### src/rtl/updown_sweep_ctrl.sv
// Triangle-sweep sequencer for a free-running up/down counter.
// Only the counter's direction (ctrl) is driven. Every decision is taken on
// the value the counter will hold next cycle, so turnarounds land exactly on
// lo/hi with no overshoot. When no run is active, ctrl toggles every cycle and
// the counter stays parked on two adjacent values.
//
//  state | meaning
//  IDLE  | parked, ctrl toggles each cycle; accepts start
//  SEEK  | walking the counter toward lo
//  UP    | rising leg of a round trip, heading for hi
//  DN    | falling leg of a round trip, heading back to lo
module updown_sweep_ctrl #(
    parameter int WIDTH = 32,
    parameter int NW    = 8
) (
    input  logic             clk,
    input  logic             rst_n,
    input  logic             start,
    input  logic             stop,
    input  logic [WIDTH-1:0] lo,
    input  logic [WIDTH-1:0] hi,
    input  logic [NW-1:0]    n_sweeps,
    input  logic [WIDTH-1:0] cnt,
    output logic             ctrl,
    output logic             busy,
    output logic             done,
    output logic             err,
    output logic [NW-1:0]    sweep_idx
);

    typedef enum logic [1:0] {
        IDLE = 2'd0,
        SEEK = 2'd1,
        UP   = 2'd2,
        DN   = 2'd3
    } state_t;

    localparam logic [WIDTH-1:0] ONE = {{(WIDTH-1){1'b0}}, 1'b1};

    state_t            state, state_nx;
    logic [WIDTH-1:0]  lo_q, hi_q, lo_nx, hi_nx;
    logic [NW-1:0]     n_q, n_nx;
    logic [NW-1:0]     idx_nx, idx_inc;
    logic [WIDTH-1:0]  nxt;
    logic              ctrl_nx, busy_nx, done_nx, err_nx;
    logic              bad_cfg;

    // Value the counter takes at the coming edge; all steering is based on it.
    assign nxt     = ctrl ? (cnt + ONE) : (cnt - ONE);
    assign idx_inc = sweep_idx + {{(NW-1){1'b0}}, 1'b1};
    assign bad_cfg = (hi <= lo) || (n_sweeps == '0);

    // Next-state, next-direction and pulse generation.
    always_comb begin
        state_nx = state;
        lo_nx    = lo_q;
        hi_nx    = hi_q;
        n_nx     = n_q;
        idx_nx   = sweep_idx;
        ctrl_nx  = ctrl;
        done_nx  = 1'b0;
        err_nx   = 1'b0;

        case (state)
            IDLE: begin
                ctrl_nx = ~ctrl;
                if (start && !stop) begin
                    if (bad_cfg) begin
                        err_nx = 1'b1;
                    end else begin
                        lo_nx  = lo;
                        hi_nx  = hi;
                        n_nx   = n_sweeps;
                        idx_nx = '0;
                        // Steer toward the freshly presented lo on this same edge.
                        if (nxt < lo) begin
                            ctrl_nx  = 1'b1;
                            state_nx = SEEK;
                        end else if (nxt > lo) begin
                            ctrl_nx  = 1'b0;
                            state_nx = SEEK;
                        end else begin
                            ctrl_nx  = 1'b1;
                            state_nx = UP;
                        end
                    end
                end
            end
            SEEK: begin
                if (nxt < lo_q) begin
                    ctrl_nx = 1'b1;
                end else if (nxt > lo_q) begin
                    ctrl_nx = 1'b0;
                end else begin
                    ctrl_nx  = 1'b1;
                    state_nx = UP;
                end
            end
            UP: begin
                if (nxt == hi_q) begin
                    ctrl_nx  = 1'b0;
                    state_nx = DN;
                end else begin
                    ctrl_nx = 1'b1;
                end
            end
            DN: begin
                if (nxt == lo_q) begin
                    ctrl_nx = 1'b1;
                    idx_nx  = idx_inc;
                    if (idx_inc == n_q) begin
                        state_nx = IDLE;
                        done_nx  = 1'b1;
                    end else begin
                        state_nx = UP;
                    end
                end else begin
                    ctrl_nx = 1'b0;
                end
            end
            default: begin
                state_nx = IDLE;
            end
        endcase

        // Abort: park immediately, keep the round-trip count reached so far.
        if ((state != IDLE) && stop) begin
            state_nx = IDLE;
            ctrl_nx  = ~ctrl;
            idx_nx   = sweep_idx;
            done_nx  = 1'b0;
        end

        busy_nx = (state_nx != IDLE);
    end

    // State, configuration and registered outputs.
    always_ff @(posedge clk or negedge rst_n) begin
        if (!rst_n) begin
            state     <= IDLE;
            lo_q      <= '0;
            hi_q      <= '0;
            n_q       <= '0;
            ctrl      <= 1'b1;
            busy      <= 1'b0;
            done      <= 1'b0;
            err       <= 1'b0;
            sweep_idx <= '0;
        end else begin
            state     <= state_nx;
            lo_q      <= lo_nx;
            hi_q      <= hi_nx;
            n_q       <= n_nx;
            ctrl      <= ctrl_nx;
            busy      <= busy_nx;
            done      <= done_nx;
            err       <= err_nx;
            sweep_idx <= idx_nx;
        end
    end

endmodule
### config.mk
export PLATFORM = ihp-sg13g2
export DESIGN_NAME = updown_sweep_ctrl
export DESIGN_NICKNAME = d
export VERILOG_FILES = /design/src/rtl/updown_sweep_ctrl.sv
export SDC_FILE = /design/constraint.sdc
export NUM_CORES = 1
export LEC_CHECK = 0
export BUFFER_PORTS_ARGS = -buffer_cell sg13g2_buf_2
export CAP_MARGIN = 20
export CORE_MARGIN = 30
export CORE_UTILIZATION = 45
export DETAILED_ROUTE_END_ITERATION = 7
export PLACE_DENSITY = 0.65
export SLEW_MARGIN = 20
export SYNTH_ARGS = -nofsm -noshare
export SYNTH_HDL_FRONTEND = slang
export SYNTH_SLANG_ARGS = --single-unit
### constraint.sdc
create_clock -name clk -period 4.3 [get_ports clk]
set_clock_uncertainty 0.1 [all_clocks]
set_input_delay 0.43 -clock clk [delete_from_list [all_inputs] [get_ports clk]]
set_output_delay 0.43 -clock clk [all_outputs]
set_load 0.1 [all_outputs]
### ihp-sg13g2_excerpts/config.mk
# Some lines of ihp-sg13g2/config.mk
# The design's config.mk overrides what is set with ?=.
export DONT_USE_CELLS += \
sg13g2_lgcp_1 \
sg13g2_sighold \
sg13g2_slgcp_1 \
sg13g2_dfrbp_2
export IO_PLACER_V ?= Metal2
export IO_PLACER_H ?= Metal3
export MIN_ROUTING_LAYER    ?= Metal2
export MAX_ROUTING_LAYER    ?= Metal5
### ihp-sg13g2_excerpts/tech.lef
# Some lines of ihp-sg13g2/lef/sg13g2_tech.lef
LAYER Metal2
  TYPE ROUTING ;
  DIRECTION VERTICAL ;
  PITCH 0.48 ;
  WIDTH 0.20 ;
END Metal2
LAYER Metal3
  TYPE ROUTING ;
  DIRECTION HORIZONTAL ;
  PITCH 0.42 ;
  WIDTH 0.20 ;
END Metal3
LAYER Metal4
  TYPE ROUTING ;
  DIRECTION VERTICAL ;
  PITCH 0.48 ;
  WIDTH 0.20 ;
END Metal4
LAYER Metal5
  TYPE ROUTING ;
  DIRECTION HORIZONTAL ;
  PITCH 0.42 ;
  WIDTH 0.20 ;
END Metal5
# Some lines of ihp-sg13g2/lef/sg13g2_stdcell.lef
SITE CoreSite
  CLASS CORE ;
  SIZE 0.48 BY 3.78 ;
END CoreSite
### ihp-sg13g2_excerpts/setRC.tcl
# Some lines of ihp-sg13g2/setRC.tcl
# kohm/um and pF/um, for estimates until the routed wires are extracted.
set_layer_rc -layer Metal2 -resistance 2.53519E-03 -capacitance 1.69121E-04
set_layer_rc -layer Metal3 -resistance 1.54329E-03 -capacitance 1.82832E-04
set_layer_rc -layer Metal4 -resistance 6.31424E-04 -capacitance 1.66454E-04
set_layer_rc -layer Metal5 -resistance 6.84051E-04 -capacitance 8.57431E-05
set_wire_rc -signal -resistance 2.07259E-03 -capacitance 1.73072E-04
set_wire_rc -clock -resistance 2.48603E-03 -capacitance 1.44812E-04
### ihp-sg13g2_excerpts/cells.lib
/* An excerpt, not the whole library; the values are those that the flow read. Cells: for some kinds
   of gate, the type with the most instances after synthesis (run 1). It also covers part of the
   worst setup path after synthesis (run 1). Some of that path's arcs have their delay table, with
   only the index points near the path's slews and loads. Where several tables fit an arc's edges,
   the slowest sets its delay; tables that set no delay on this path are left out. Other cells,
   attributes and tables are omitted. */
/* ihp-sg13g2/lib/sg13g2_stdcell_typ_1p20V_25C.lib */
library (sg13g2_stdcell_typ_1p20V_25C) {
  delay_model : table_lookup;
  capacitive_load_unit (1,pf);
  leakage_power_unit : "1pW";
  time_unit : "1ns";
  voltage_unit : "1V";
  input_threshold_pct_fall : 50;
  input_threshold_pct_rise : 50;
  nom_temperature : 25;
  nom_voltage : 1.2;
  output_threshold_pct_fall : 50;
  output_threshold_pct_rise : 50;
  slew_lower_threshold_pct_fall : 20;
  slew_lower_threshold_pct_rise : 20;
  slew_upper_threshold_pct_fall : 80;
  slew_upper_threshold_pct_rise : 80;
  operating_conditions (sg13g2_stdcell_typ_1p20V_25C) {
    process : 1;
    temperature : 25;
    voltage : 1.2;
  }
  lu_table_template (TIMING_DELAY_7x7ds1) {
    variable_1 : input_net_transition;
    variable_2 : total_output_net_capacitance;
  }
  cell (sg13g2_a21o_2) {
    area : 14.5152;
    pin (X) {
      direction : "output";
      function : "((A1*A2)+B1)";
      timing () {
        related_pin : "A1";
        timing_sense : positive_unate;
        timing_type : combinational;
        when : "!B1";
        cell_fall (TIMING_DELAY_7x7ds1) {
          index_1 ("0.0966, 0.174, 0.3294");
          index_2 ("0.001, 0.0468, 0.078");
          values ( \
            "0.146876, 0.22352, 0.260912", \
            "0.169711, 0.247857, 0.285371", \
            "0.205754, 0.287643, 0.325571" \
          );
        }
      }
    }
    pin (A1) {
      direction : "input";
      capacitance : 0.00289873;
    }
    pin (A2) {
      direction : "input";
      capacitance : 0.00289238;
    }
    pin (B1) {
      direction : "input";
      capacitance : 0.00274853;
    }
  }
  cell (sg13g2_and4_1) {
    area : 14.5152;
    pin (X) {
      direction : "output";
      function : "(A*B*C*D)";
      timing () {
        related_pin : "C";
        timing_sense : positive_unate;
        timing_type : combinational;
        cell_rise (TIMING_DELAY_7x7ds1) {
          index_1 ("0.174, 0.3294, 0.6408");
          index_2 ("0.001, 0.0234");
          values ( \
            "0.185561, 0.270213", \
            "0.219531, 0.307341", \
            "0.270197, 0.363509" \
          );
        }
      }
    }
    pin (A) {
      direction : "input";
      capacitance : 0.00236977;
    }
    pin (B) {
      direction : "input";
      capacitance : 0.00249579;
    }
    pin (C) {
      direction : "input";
      capacitance : 0.00249119;
    }
    pin (D) {
      direction : "input";
      capacitance : 0.00249915;
    }
  }
  cell (sg13g2_buf_1) {
    area : 7.2576;
    cell_leakage_power : 110.317;
    pin (X) {
      direction : "output";
      function : "A";
    }
    pin (A) {
      direction : "input";
      capacitance : 0.00226339;
    }
  }
  cell (sg13g2_buf_2) {
    area : 9.072;
    pin (X) {
      direction : "output";
      function : "A";
      timing () {
        related_pin : "A";
        timing_sense : positive_unate;
        timing_type : combinational;
        cell_fall (TIMING_DELAY_7x7ds1) {
          index_1 ("0.0186, 0.0966, 0.174");
          index_2 ("0.001, 0.0468");
          values ( \
            "0.0610477, 0.122568", \
            "0.0973287, 0.160149", \
            "0.121182, 0.185907" \
          );
        }
      }
    }
    pin (A) {
      direction : "input";
      capacitance : 0.00261926;
    }
  }
  cell (sg13g2_dfrbpq_1) {
    area : 48.9888;
    cell_leakage_power : 510.516;
    pin (Q) {
      direction : "output";
      function : "IQ";
    }
    pin (CLK) {
      direction : "input";
      capacitance : 0.00276968;
    }
    pin (D) {
      direction : "input";
      capacitance : 0.00141962;
    }
    pin (RESET_B) {
      direction : "input";
      capacitance : 0.00508666;
    }
    ff (IQ,IQN) {
      clear : "RESET_B'";
      clocked_on : "CLK";
      next_state : "D";
    }
  }
  cell (sg13g2_nand2_1) {
    area : 7.2576;
    cell_leakage_power : 81.2456;
    pin (Y) {
      direction : "output";
      function : "!(A*B)";
    }
    pin (A) {
      direction : "input";
      capacitance : 0.00288593;
    }
    pin (B) {
      direction : "input";
      capacitance : 0.00297812;
    }
  }
  cell (sg13g2_nand4_1) {
    area : 10.8864;
    pin (Y) {
      direction : "output";
      function : "!(A*B*C*D)";
      timing () {
        related_pin : "B";
        timing_sense : negative_unate;
        timing_type : combinational;
        cell_fall (TIMING_DELAY_7x7ds1) {
          index_1 ("0.0966, 0.174");
          index_2 ("0.001, 0.0234");
          values ( \
            "0.0971045, 0.281225", \
            "0.115536, 0.311595" \
          );
        }
      }
    }
    pin (A) {
      direction : "input";
      capacitance : 0.00287103;
    }
    pin (B) {
      direction : "input";
      capacitance : 0.00301034;
    }
    pin (C) {
      direction : "input";
      capacitance : 0.00302907;
    }
    pin (D) {
      direction : "input";
      capacitance : 0.00299934;
    }
  }
  cell (sg13g2_nor2_1) {
    area : 7.2576;
    cell_leakage_power : 82.9235;
    pin (Y) {
      direction : "output";
      function : "!(A+B)";
    }
    pin (A) {
      direction : "input";
      capacitance : 0.00304068;
    }
    pin (B) {
      direction : "input";
      capacitance : 0.00291906;
    }
  }
  cell (sg13g2_nor4_1) {
    area : 10.8864;
    pin (Y) {
      direction : "output";
      function : "!(A+B+C+D)";
      timing () {
        related_pin : "B";
        timing_sense : negative_unate;
        timing_type : combinational;
        cell_rise (TIMING_DELAY_7x7ds1) {
          index_1 ("0.0186, 0.0966");
          index_2 ("0.001, 0.0234");
          values ( \
            "0.110973, 0.377816", \
            "0.136035, 0.404107" \
          );
        }
      }
    }
    pin (A) {
      direction : "input";
      capacitance : 0.00298675;
    }
    pin (B) {
      direction : "input";
      capacitance : 0.003003;
    }
    pin (C) {
      direction : "input";
      capacitance : 0.00297233;
    }
    pin (D) {
      direction : "input";
      capacitance : 0.00283259;
    }
  }
  cell (sg13g2_o21ai_1) {
    area : 9.072;
    cell_leakage_power : 126.64;
    pin (Y) {
      direction : "output";
      function : "!((A1+A2)*B1)";
    }
    pin (A1) {
      direction : "input";
      capacitance : 0.00337155;
    }
    pin (A2) {
      direction : "input";
      capacitance : 0.0033406;
    }
    pin (B1) {
      direction : "input";
      capacitance : 0.00320963;
    }
  }
  cell (sg13g2_or3_1) {
    area : 12.7008;
    pin (X) {
      direction : "output";
      function : "(A+B+C)";
      timing () {
        related_pin : "C";
        timing_sense : positive_unate;
        timing_type : combinational;
        cell_fall (TIMING_DELAY_7x7ds1) {
          index_1 ("0.0186, 0.0966");
          index_2 ("0.001, 0.0234");
          values ( \
            "0.11264, 0.18736", \
            "0.141305, 0.216676" \
          );
        }
      }
    }
    pin (A) {
      direction : "input";
      capacitance : 0.00259423;
    }
    pin (B) {
      direction : "input";
      capacitance : 0.00252763;
    }
    pin (C) {
      direction : "input";
      capacitance : 0.00240308;
    }
  }
  cell (sg13g2_xnor2_1) {
    area : 14.5152;
    pin (Y) {
      direction : "output";
      function : "!(A^B)";
      timing () {
        related_pin : "B";
        timing_sense : positive_unate;
        timing_type : combinational;
        when : "A";
        cell_fall (TIMING_DELAY_7x7ds1) {
          index_1 ("0.0186, 0.0966");
          index_2 ("0.001, 0.0234");
          values ( \
            "0.0719399, 0.16319", \
            "0.103958, 0.197621" \
          );
        }
      }
    }
    pin (A) {
      direction : "input";
      capacitance : 0.00562179;
    }
    pin (B) {
      direction : "input";
      capacitance : 0.00508831;
    }
  }
}
The excerpt's cells in the synthesized netlist (run 1):

Instances and area
* o21ai_1: count 111, total area 1007.0 um^2
* nand2_1: count 109, total area 791.1 um^2
* nor2_1: count 95, total area 689.5 um^2
* dfrbpq_1: count 86, total area 4213.0 um^2
* buf_1: count 81, total area 587.9 um^2
* xnor2_1: count 77, total area 1117.7 um^2
* nor4_1: count 47, total area 511.7 um^2
* nand4_1: count 39, total area 424.6 um^2
* buf_2: count 18, total area 163.3 um^2
* or3_1: count 13, total area 165.1 um^2
* and4_1: count 12, total area 174.2 um^2
* a21o_2: count 2, total area 29.0 um^2
* other types (22): count 691, total area 7817.2 um^2
* total: count 1381, total area 17691.2 um^2

Cell delays on the worst setup path before layout (run 1):

OpenSTA, ideal clock, no wires.

* path kind: input to register
* input arrival: 0.4300 ns

Arcs
* buf_8: arc A -> X, edge in and out fall -> fall, slew at the input 0.0000 ns, fanout 8, output load 0.0222 pF, cell delay 0.0616 ns
* or4_1: arc A -> X, edge in and out fall -> fall, slew at the input 0.0233 ns, fanout 1, output load 0.0026 pF, cell delay 0.1940 ns
* buf_2: arc A -> X, edge in and out fall -> fall, slew at the input 0.0407 ns, fanout 6, output load 0.0164 pF, cell delay 0.0922 ns
* nand3b_1: arc A_N -> Y, edge in and out fall -> fall, slew at the input 0.0387 ns, fanout 3, output load 0.0090 pF, cell delay 0.1333 ns
* a21o_2: arc A1 -> X, edge in and out fall -> fall, slew at the input 0.1043 ns, fanout 3, output load 0.0170 pF, cell delay 0.1760 ns
* buf_8: arc A -> X, edge in and out fall -> fall, slew at the input 0.0516 ns, fanout 10, output load 0.0336 pF, cell delay 0.0903 ns
* a21o_1: arc A1 -> X, edge in and out fall -> fall, slew at the input 0.0291 ns, fanout 2, output load 0.0056 pF, cell delay 0.1093 ns
* or3_1: arc A -> X, edge in and out fall -> fall, slew at the input 0.0356 ns, fanout 1, output load 0.0022 pF, cell delay 0.1430 ns
* buf_1: arc A -> X, edge in and out fall -> fall, slew at the input 0.0322 ns, fanout 6, output load 0.0194 pF, cell delay 0.1040 ns
* xnor2_1: arc B -> Y, edge in and out fall -> fall, slew at the input 0.0683 ns, fanout 1, output load 0.0030 pF, cell delay 0.1007 ns
* nor4_1: arc B -> Y, edge in and out fall -> rise, slew at the input 0.0429 ns, fanout 1, output load 0.0031 pF, cell delay 0.1439 ns
* nand4_1: arc B -> Y, edge in and out rise -> fall, slew at the input 0.1173 ns, fanout 3, output load 0.0118 pF, cell delay 0.1920 ns
* nor4_2: arc B -> Y, edge in and out fall -> rise, slew at the input 0.1746 ns, fanout 5, output load 0.0194 pF, cell delay 0.2609 ns
* and4_1: arc C -> X, edge in and out rise -> rise, slew at the input 0.2272 ns, fanout 1, output load 0.0030 pF, cell delay 0.2048 ns
* nor3_1: arc C -> Y, edge in and out rise -> fall, slew at the input 0.0416 ns, fanout 2, output load 0.0049 pF, cell delay 0.0405 ns
* or3_1: arc C -> X, edge in and out fall -> fall, slew at the input 0.0438 ns, fanout 1, output load 0.0014 pF, cell delay 0.1233 ns

* arrival: 2.5998 ns
* data required time: 4.0787 ns
* setup slack: 1.4790 ns

==> run metrics, run 1 <==
status=finished with violations; failing checks=max-fanout violations; area delta synth->final=7.496%; wire per inst=31.53 um; combinational power share=0.387; LEAKAGE=~1300 nW; Arr. time, crit path=3.61 ns; syn avg cell area=roughly 13 um^2; CTS tree=done; die area=roughly 0.067 mm^2; Synth Cell Area=roughly 0.018 mm^2; final core utilization=0.4893; Metal3 wire len=20.49 mm; Via density=between 7 and 8; worst-margin pin slew=a little over 0.6 ns; total CTS buffers=17; Clock Tree Root=buf_8; final hold vios=0; highest routed layer=Metal5; Clock H-tree levels=4; Cell variety after synth=34; Sw Ratio=0.3375; Syn. warnings=1; hold buffers post-CTS=0; Max Cap Violations=0; # Post-CTS Setup Buffers=0; initial antenna violation count=0; Starting Density=0.4551; clock share of power=0.220; initial DRC count=762; XOR/XNOR share of the synthesized area=0.09025; Setup crit end kind=register; HPWL Detailed=around 40 mm; final worst path period share=0.8204; number of global-route vias before repair=around 10k; row cnt=52; worst setup path category=register to register; Hold Crit Class=primary input to register; core area=0.03887 mm^2; most frequent cells in the layout=buf_2, o21ai_1, nand2_1, nor2_1, dfrbpq_1; Pint=around 2.5 mW; gpl congestion=about 0.52; share of cells above drive strength 1=0.1110; drt first pass iters=5; via count=between 10k and 15k; Worst-path clk slew=around 0.03 ns; # Taps=0; area share of and/or/nand/nor cells after synthesis=0.3406; DRC violations left=0; Crit Path Max Fanout=8; max-slew violations=0; commonest non-fill, non-tap cell in the layout=buf_2; max-fanout violation count=1; Horiz. Die Dim=between 200 and 300 um; Psw=~1.3 mW; fin area=between 0.015 and 0.02 mm^2; DP Area=roughly 0.018 mm^2; setup TNS=0 ns; Total GRT Usage=0.09056; Top cell by count, worst path=o21ai_1; Max stage delay on crit path=between 0.5 and 0.6 ns; grt ovf=0; Final Net Count=about 1.6k; pwr dens=around 200 mW/mm^2; largest net degree at the start of global routing=17; wire length on Metal4=between 3 and 4 mm; Max Fclk=~280 MHz; worst vdd ir=about 0.0042 V; fin crit period=about 3.5 ns; # setup viols final=0; port buffer count=about 120; Die Height=258.3 um; mux share of post-synthesis cell area=0.07589; wl on Metal2=between 20 and 25 mm; final WL=46.85 mm; first-pass GRT wire length=a little under 70 mm; Mapped Nets=1489; Max clock buf depth=2; CP required=4.38 ns; Startpoint Class=register; crit-path cells=buf_1 > o21ai_1 > nand3_1 > a221oi_1 > nor4_2 > mux2_1 > xnor2_1 > xnor2_1 > nand4_1 > nor4_2 > a21oi_2 > o21ai_1 > o21ai_1; flop and latch count out of synthesis=86; unrepaired setup endpoints after global routing=no; IO Pins=120; relative slew slack=0.7584; worst skew pair latency=between 0.3 and 0.4 ns; CTS sink cnt=86; largest family of logic cells by synthesized area=simple AND/OR/NAND/NOR gates; ANT cells=0; sequential area share after synthesis=0.2381; sequential power share=0.394; Resize count post-CTS=0; complex-gate fraction of the synthesized area=0.1662; Final ANT Viol Nets=0; Syn Inst Count=roughly 1.4k; slowest CP cell=a221oi_1
Yosys cell counts:
cell | number | area (um^2)
inv_1 | 72 | 391.9
xnor2_1 | 77 | 1118
dfrbpq_1 | 86 | 4213
o21ai_1 | 111 | 1007
nor4_2 | 11 | 239.5
nor2_1 | 95 | 689.5
nand3b_1 | 24 | 304.8
and2_1 | 33 | 299.4
a21oi_2 | 6 | 87.09
nand2_1 | 109 | 791.1
and3_1 | 14 | 177.8
xor2_1 | 33 | 479.0
or2_1 | 25 | 226.8
and4_1 | 12 | 174.2
a21o_2 | 2 | 29.03
nor2b_1 | 41 | 372.0
a22oi_1 | 27 | 292.9
a21oi_1 | 76 | 689.5
a21o_1 | 28 | 355.6
mux2_1 | 74 | 1343
buf_8 | 9 | 212.3
buf_4 | 15 | 217.7
nand2_2 | 4 | 43.55
nor3_2 | 1 | 16.33
or3_1 | 13 | 165.1
nand2b_1 | 56 | 508.0
buf_1 | 81 | 587.9
nand4_1 | 39 | 424.6
nand3_1 | 51 | 462.7
nor4_1 | 47 | 511.7
or4_1 | 17 | 246.8
nor3_1 | 41 | 372.0
a221oi_1 | 33 | 479.0
buf_2 | 18 | 163.3
logic make-up after synthesis:
family / Yosys count
multiplexers: 74
AND/OR/NAND/NOR: 633
XOR/XNOR: 110
AO/OA/AOI/OAI: 283
buffers and inverters: 195
flip-flops: 86
power by group through the flow:
stage	registers (mW)	logic [mW]	clock network, mW
after floorplan	1.43	1.15	0
after global placement	1.50	1.41	0
after detailed placement	1.50	1.43	0
after CTS	1.49	1.44	0.840
after global routing	1.51	1.60	0.876
final	1.49	1.47	0.832
state kept, by name, summed over array words and instances, names as in the netlist:
register,flops
state,2
n_q,8
ctrl,1
busy,1
done,1
err,1
hi_q,32
lo_q,32
sweep_idx,8
metal layers:
layer	global-route usage	vias to the layer above
Metal4	0.005412	2
Metal3	0.1416	458
Metal1	-	5102
Metal5	0	-
Metal2	0.2243	4948
area by class of cell:
| type | instances | area (um^2) |
|---|---|---|
| multi-input cells | 1100 | 11910 |
| clock buffers | 17 | 749.3 |
| repair buffers | 201 | 1704 |
| flip-flops and latches | 86 | 4213 |
| clock inverters | 10 | 54.43 |
| fillers | 2403 | 19850 |
| inverters | 72 | 391.9 |
critical path: cells and delay by family, from the launching register on:
family,cells,cell delay (ns)
and+or+nand+nor,4,1.11
AOI/OAI and AO/OA,5,1.05
xor gates and xnor gates,2,0.46
DFF,1,0.30
buffers and inverters,1,0.19
muxes,1,0.18
worst paths after layout:
kind / from / endpoint / slack [ns] / depth (start not counted)
setup / recovery: ctrl / sweep_idx[4] / 0.77 / 13
hold / removal: lo[25] / lo_q[25] / 0.21 / 3
setup reg to reg: ctrl / sweep_idx[4] / 0.77 / 13
hold reg to reg: lo_q[2] / lo_q[2] / 0.21 / 2
max in group asynchronous: rst_n / hi_q[24] / 2.91 / 5
min in group asynchronous: rst_n / hi_q[22] / 0.28 / 1
stage by stage:
step	instances	power (mW)	setup slack, ns	hold WS [ns]
finish	1486	3.789	0.7724	0.2126
global route	1486	3.988	0.4594	0.1627
CTS	1486	3.774	0.8187	0.1982
detailed placement	1459	2.934	0.5717	0.2089
global placement	1459	2.915	0.7485	0.2030
floorplan	1381	2.585	1.479	0.1898
Power figures use the tool's default switching activity.
==> inputs of run 2 (changes only) <==
Settings changed: ABC_AREA set to 1, PLACE_DENSITY 0.65 to 0.67.
Clock period 4.3 ns to 3.35 ns, I/O delays scaled along.
==> run 2 against run 1 <==
Compared with the run above: the flow still finishes with violations (max-fanout violations); routed wire length decreased by 33%; critical path depth increased by 14; core utilization rose by 4.3 points; cell area decreased by 18%.
==> run metrics, run 2 <==
Final ANT Viol Nets=0 (unchanged); complex-gate fraction of the synthesized area=0.1382 (was 0.1662); largest family of logic cells by synthesized area=simple AND/OR/NAND/NOR gates (unchanged); CTS sink cnt=86 (unchanged); XOR/XNOR share of the synthesized area=0.09262 (was 0.09025); gpl congestion=0.5352 (was 0.5196); Synth Cell Area=0.01348 mm^2 (was 0.01769 mm^2); via count=7575 (was 10.51k); biggest regs=hi_q: 32 flops, lo_q: 32 flops (unchanged); worst setup path category=register to register (unchanged); Via density=5.743 (was 7.073); r2r worst-path depth=27 (was 13); wl on Metal2=16.57 mm (was 23.16 mm); Buf+Inv Stages, Crit Path=0 (was 1); predominant post-synthesis flop cell=dfrbpq_1 (unchanged); most numerous cell in the Yosys netlist=nand2_1 (was o21ai_1); final worst path period share=0.9117 (was 0.8204); Metal3 wire len=14.32 mm (was 20.49 mm); area delta synth->final=16.00% (was 7.496%); most area-consuming cells after synthesis=dfrbpq_1, nand2_1, nor2_1 (was dfrbpq_1, mux2_1, xnor2_1); wire length on Metal4=501 um (was 3.164 mm); Max Cap Violations=0 (unchanged); share of cells above drive strength 1=0.1440 (was 0.1110); Setup crit end kind=register (unchanged); cell depth of the worst setup path=27 (was 13); Max Fclk=327.4 MHz (was 283.5 MHz); fin crit period=3.054 ns (was 3.528 ns); IO Pins=120 (unchanged); unrepaired setup endpoints after global routing=yes (was no); DRC violations left=0 (unchanged); wire per inst=23.81 um (was 31.53 um); max-fanout violation count=1 (unchanged); Hold Crit Start=stop (was lo[25]); Top cell by count, worst path=nand2_1 (was o21ai_1); port buffer count=119 (unchanged); Final Net Count=1419 (was 1586); final WL=31.41 mm (was 46.85 mm); worst vdd ir=0.04951 V (was 0.004222 V); worst reg-to-reg setup slack=0.30 ns (was 0.77 ns); Worst-path clk slew=0.03 ns (about the same); Crit Path Max Fanout=8 (unchanged); sequential area share after synthesis=0.3126 (was 0.2381); Yosys top cell area share=0.3126 (was 0.2381); crit path launch=ctrl (unchanged); final worst setup slack=0.2959 ns (was 0.7724 ns); Die Height=233.1 um (was 258.3 um); Arr. time, crit path=3.14 ns (was 3.61 ns); cell count after placement=1277 (was 1459); drt first pass iters=5 (unchanged); CTS tree=done (unchanged); largest net degree at the start of global routing=17 (unchanged); Hold Crit Class=primary input to register (unchanged); total design power=6.725 mW (was 3.789 mW); most frequent cells in the layout=nand2_1, inv_1, nor2_1, buf_2, o21ai_1 (was buf_2, o21ai_1, nand2_1, nor2_1, dfrbpq_1); Syn Inst Count=1123 (was 1381); # Taps=0 (unchanged); slowest CP cell=dfrbpq_2 (was a221oi_1); CP required=3.44 ns (was 4.38 ns); Max stage delay on crit path=0.25 ns (was 0.56 ns); failing checks=max-fanout violations (unchanged); # setup viols final=0 (unchanged); total CTS buffers=17 (unchanged); Max clock buf depth=2 (unchanged); Cell variety after synth=32 (was 34); mux share of post-synthesis cell area=0.02827 (was 0.07589); Syn. warnings=1 (unchanged); hold buffers post-CTS=0 (unchanged); relative slew slack=0.8908 (was 0.7584); Horiz. Die Dim=233.1 um (was 258.3 um); grt ovf=0 (unchanged); status=finished with violations (unchanged); max-slew violations=0 (unchanged); family with the most delay on the worst path=simple AND/OR/NAND/NOR gates (unchanged); WHS Endpoint=done (was lo_q[25]); HPWL Detailed=26.67 mm (was 39.59 mm); Starting Density=0.4586 (was 0.4551); first-pass GRT wire length=47.96 mm (was 69.30 mm); Clock Tree Root=buf_8 (unchanged); Clock H-tree levels=4 (unchanged); largest area contributor in the netlist=dfrbpq_1 (unchanged); worst-margin pin slew=0.2738 ns (was 0.6058 ns); syn avg cell area=12.00 um^2 (was 12.81 um^2); FF-to-FF Start=ctrl (unchanged); commonest non-fill, non-tap cell in the layout=nand2_1 (was buf_2); Startpoint Class=register (unchanged); number of global-route vias before repair=7481 (was 10.05k); worst skew pair latency=0.31 ns (about the same); LEAKAGE=916.9 nW (was 1318 nW); core area=0.02939 mm^2 (was 0.03887 mm^2); Commonest cells post-synth=nand2_1, inv_1, nor2_1 (was o21ai_1, nand2_1, nor2_1); fin cells=1319 (was 1486); flop and latch count out of synthesis=86 (unchanged); pwr dens=430.1 mW/mm^2 (was 199.2 mW/mm^2); die area=0.05432 mm^2 (was 0.06671 mm^2); initial antenna violation count=0 (unchanged); row cnt=45 (was 52); final hold vios=0 (unchanged); initial DRC count=286 (was 762); pre-CTS worst setup slack=-0.02261 ns (was 0.5717 ns); Total GRT Usage=0.07591 (was 0.09056); Mapped Nets=1231 (was 1489); ANT cells=0 (unchanged); area share of and/or/nand/nor cells after synthesis=0.3372 (was 0.3406); r2r endpoint=busy (was sweep_idx[4]); WHS Path Cells=2 (was 3)
-- run 2: changes by cell type in the layout (fill, tap and decap cells not counted), moves of 22 or more --
cell and delta:
xnor2_1 -26, nor4_1 -32, nor2b_1 -22, or2_1 -25, nand4_1 -23, nand2_2 +22
a21o_1 -27, nand2b_1 -30, mux2_1 -53, nor2_1 +39, nand2_1 +82, a221oi_1 -29
and2_1 -24, inv_1 +86
-- run 2: logic make-up after synthesis --
group	after synthesis
mux	21
xor+xnor	86
compound gates	196
flops	86
buf+inv	188
simple gates	546
-- run 2: metrics by stage --
stage | hold WS [ns] | cell area, um^2 | util | TNS [ns]
after floorplan | 0.1870 | 13480 | - | 0
after global placement | 0.1940 | 14700 | 0.5000 | 0
after detailed placement | 0.2029 | 14700 | 0.5000 | -0.04823
after CTS | 0.05720 | 15500 | 0.5273 | 0
after global routing | 0.05023 | 15640 | 0.5320 | -0.04459
final | 0.07300 | 15640 | 0.5320 | 0
-- run 2: how the worst max path moves through the flow --
| stage | endpoint | slack (ns) |
|---|---|---|
| global route | ctrl | -0.03 |
| global placement | busy | 0.03 |
| finish | busy | 0.30 |
| CTS | ctrl | 0.11 |
| floorplan | sweep_idx[6] | 0.49 |
| detailed placement | ctrl | -0.02 |
-- run 2: where the power goes --
part           switching, mW  total [mW]  internal, mW
Clock                  0.348        1.07         0.724
Combinational           2.12        3.46          1.34
Sequential             0.193        2.19          2.00
-- run 2: area by class of cell --
type                            count  area, um^2
Clock buffer                       17       749.3
Clock inverter                     10       54.43
Fill cell                        1832       13760
Inverter                          162       889.1
Multi-Input combinational cell    849        8052
Sequential cell                    86        4215
Timing Repair Buffer              195        1677
-- run 2: repair_timing --
action                     CTS  global route
hold endpoints to repair     0             0
resized for setup            0             6
setup endpoints to repair    0            13
setup buffers                0            15
-- run 2: metal layers --
layer	part of all wire	up-vias	global-route usage
Metal1	-	4102	-
Metal2	0.53	3375	0.1836
Metal3	0.46	95	0.1259
Metal4	0.016	3	0
Metal5	0.00045	-	0
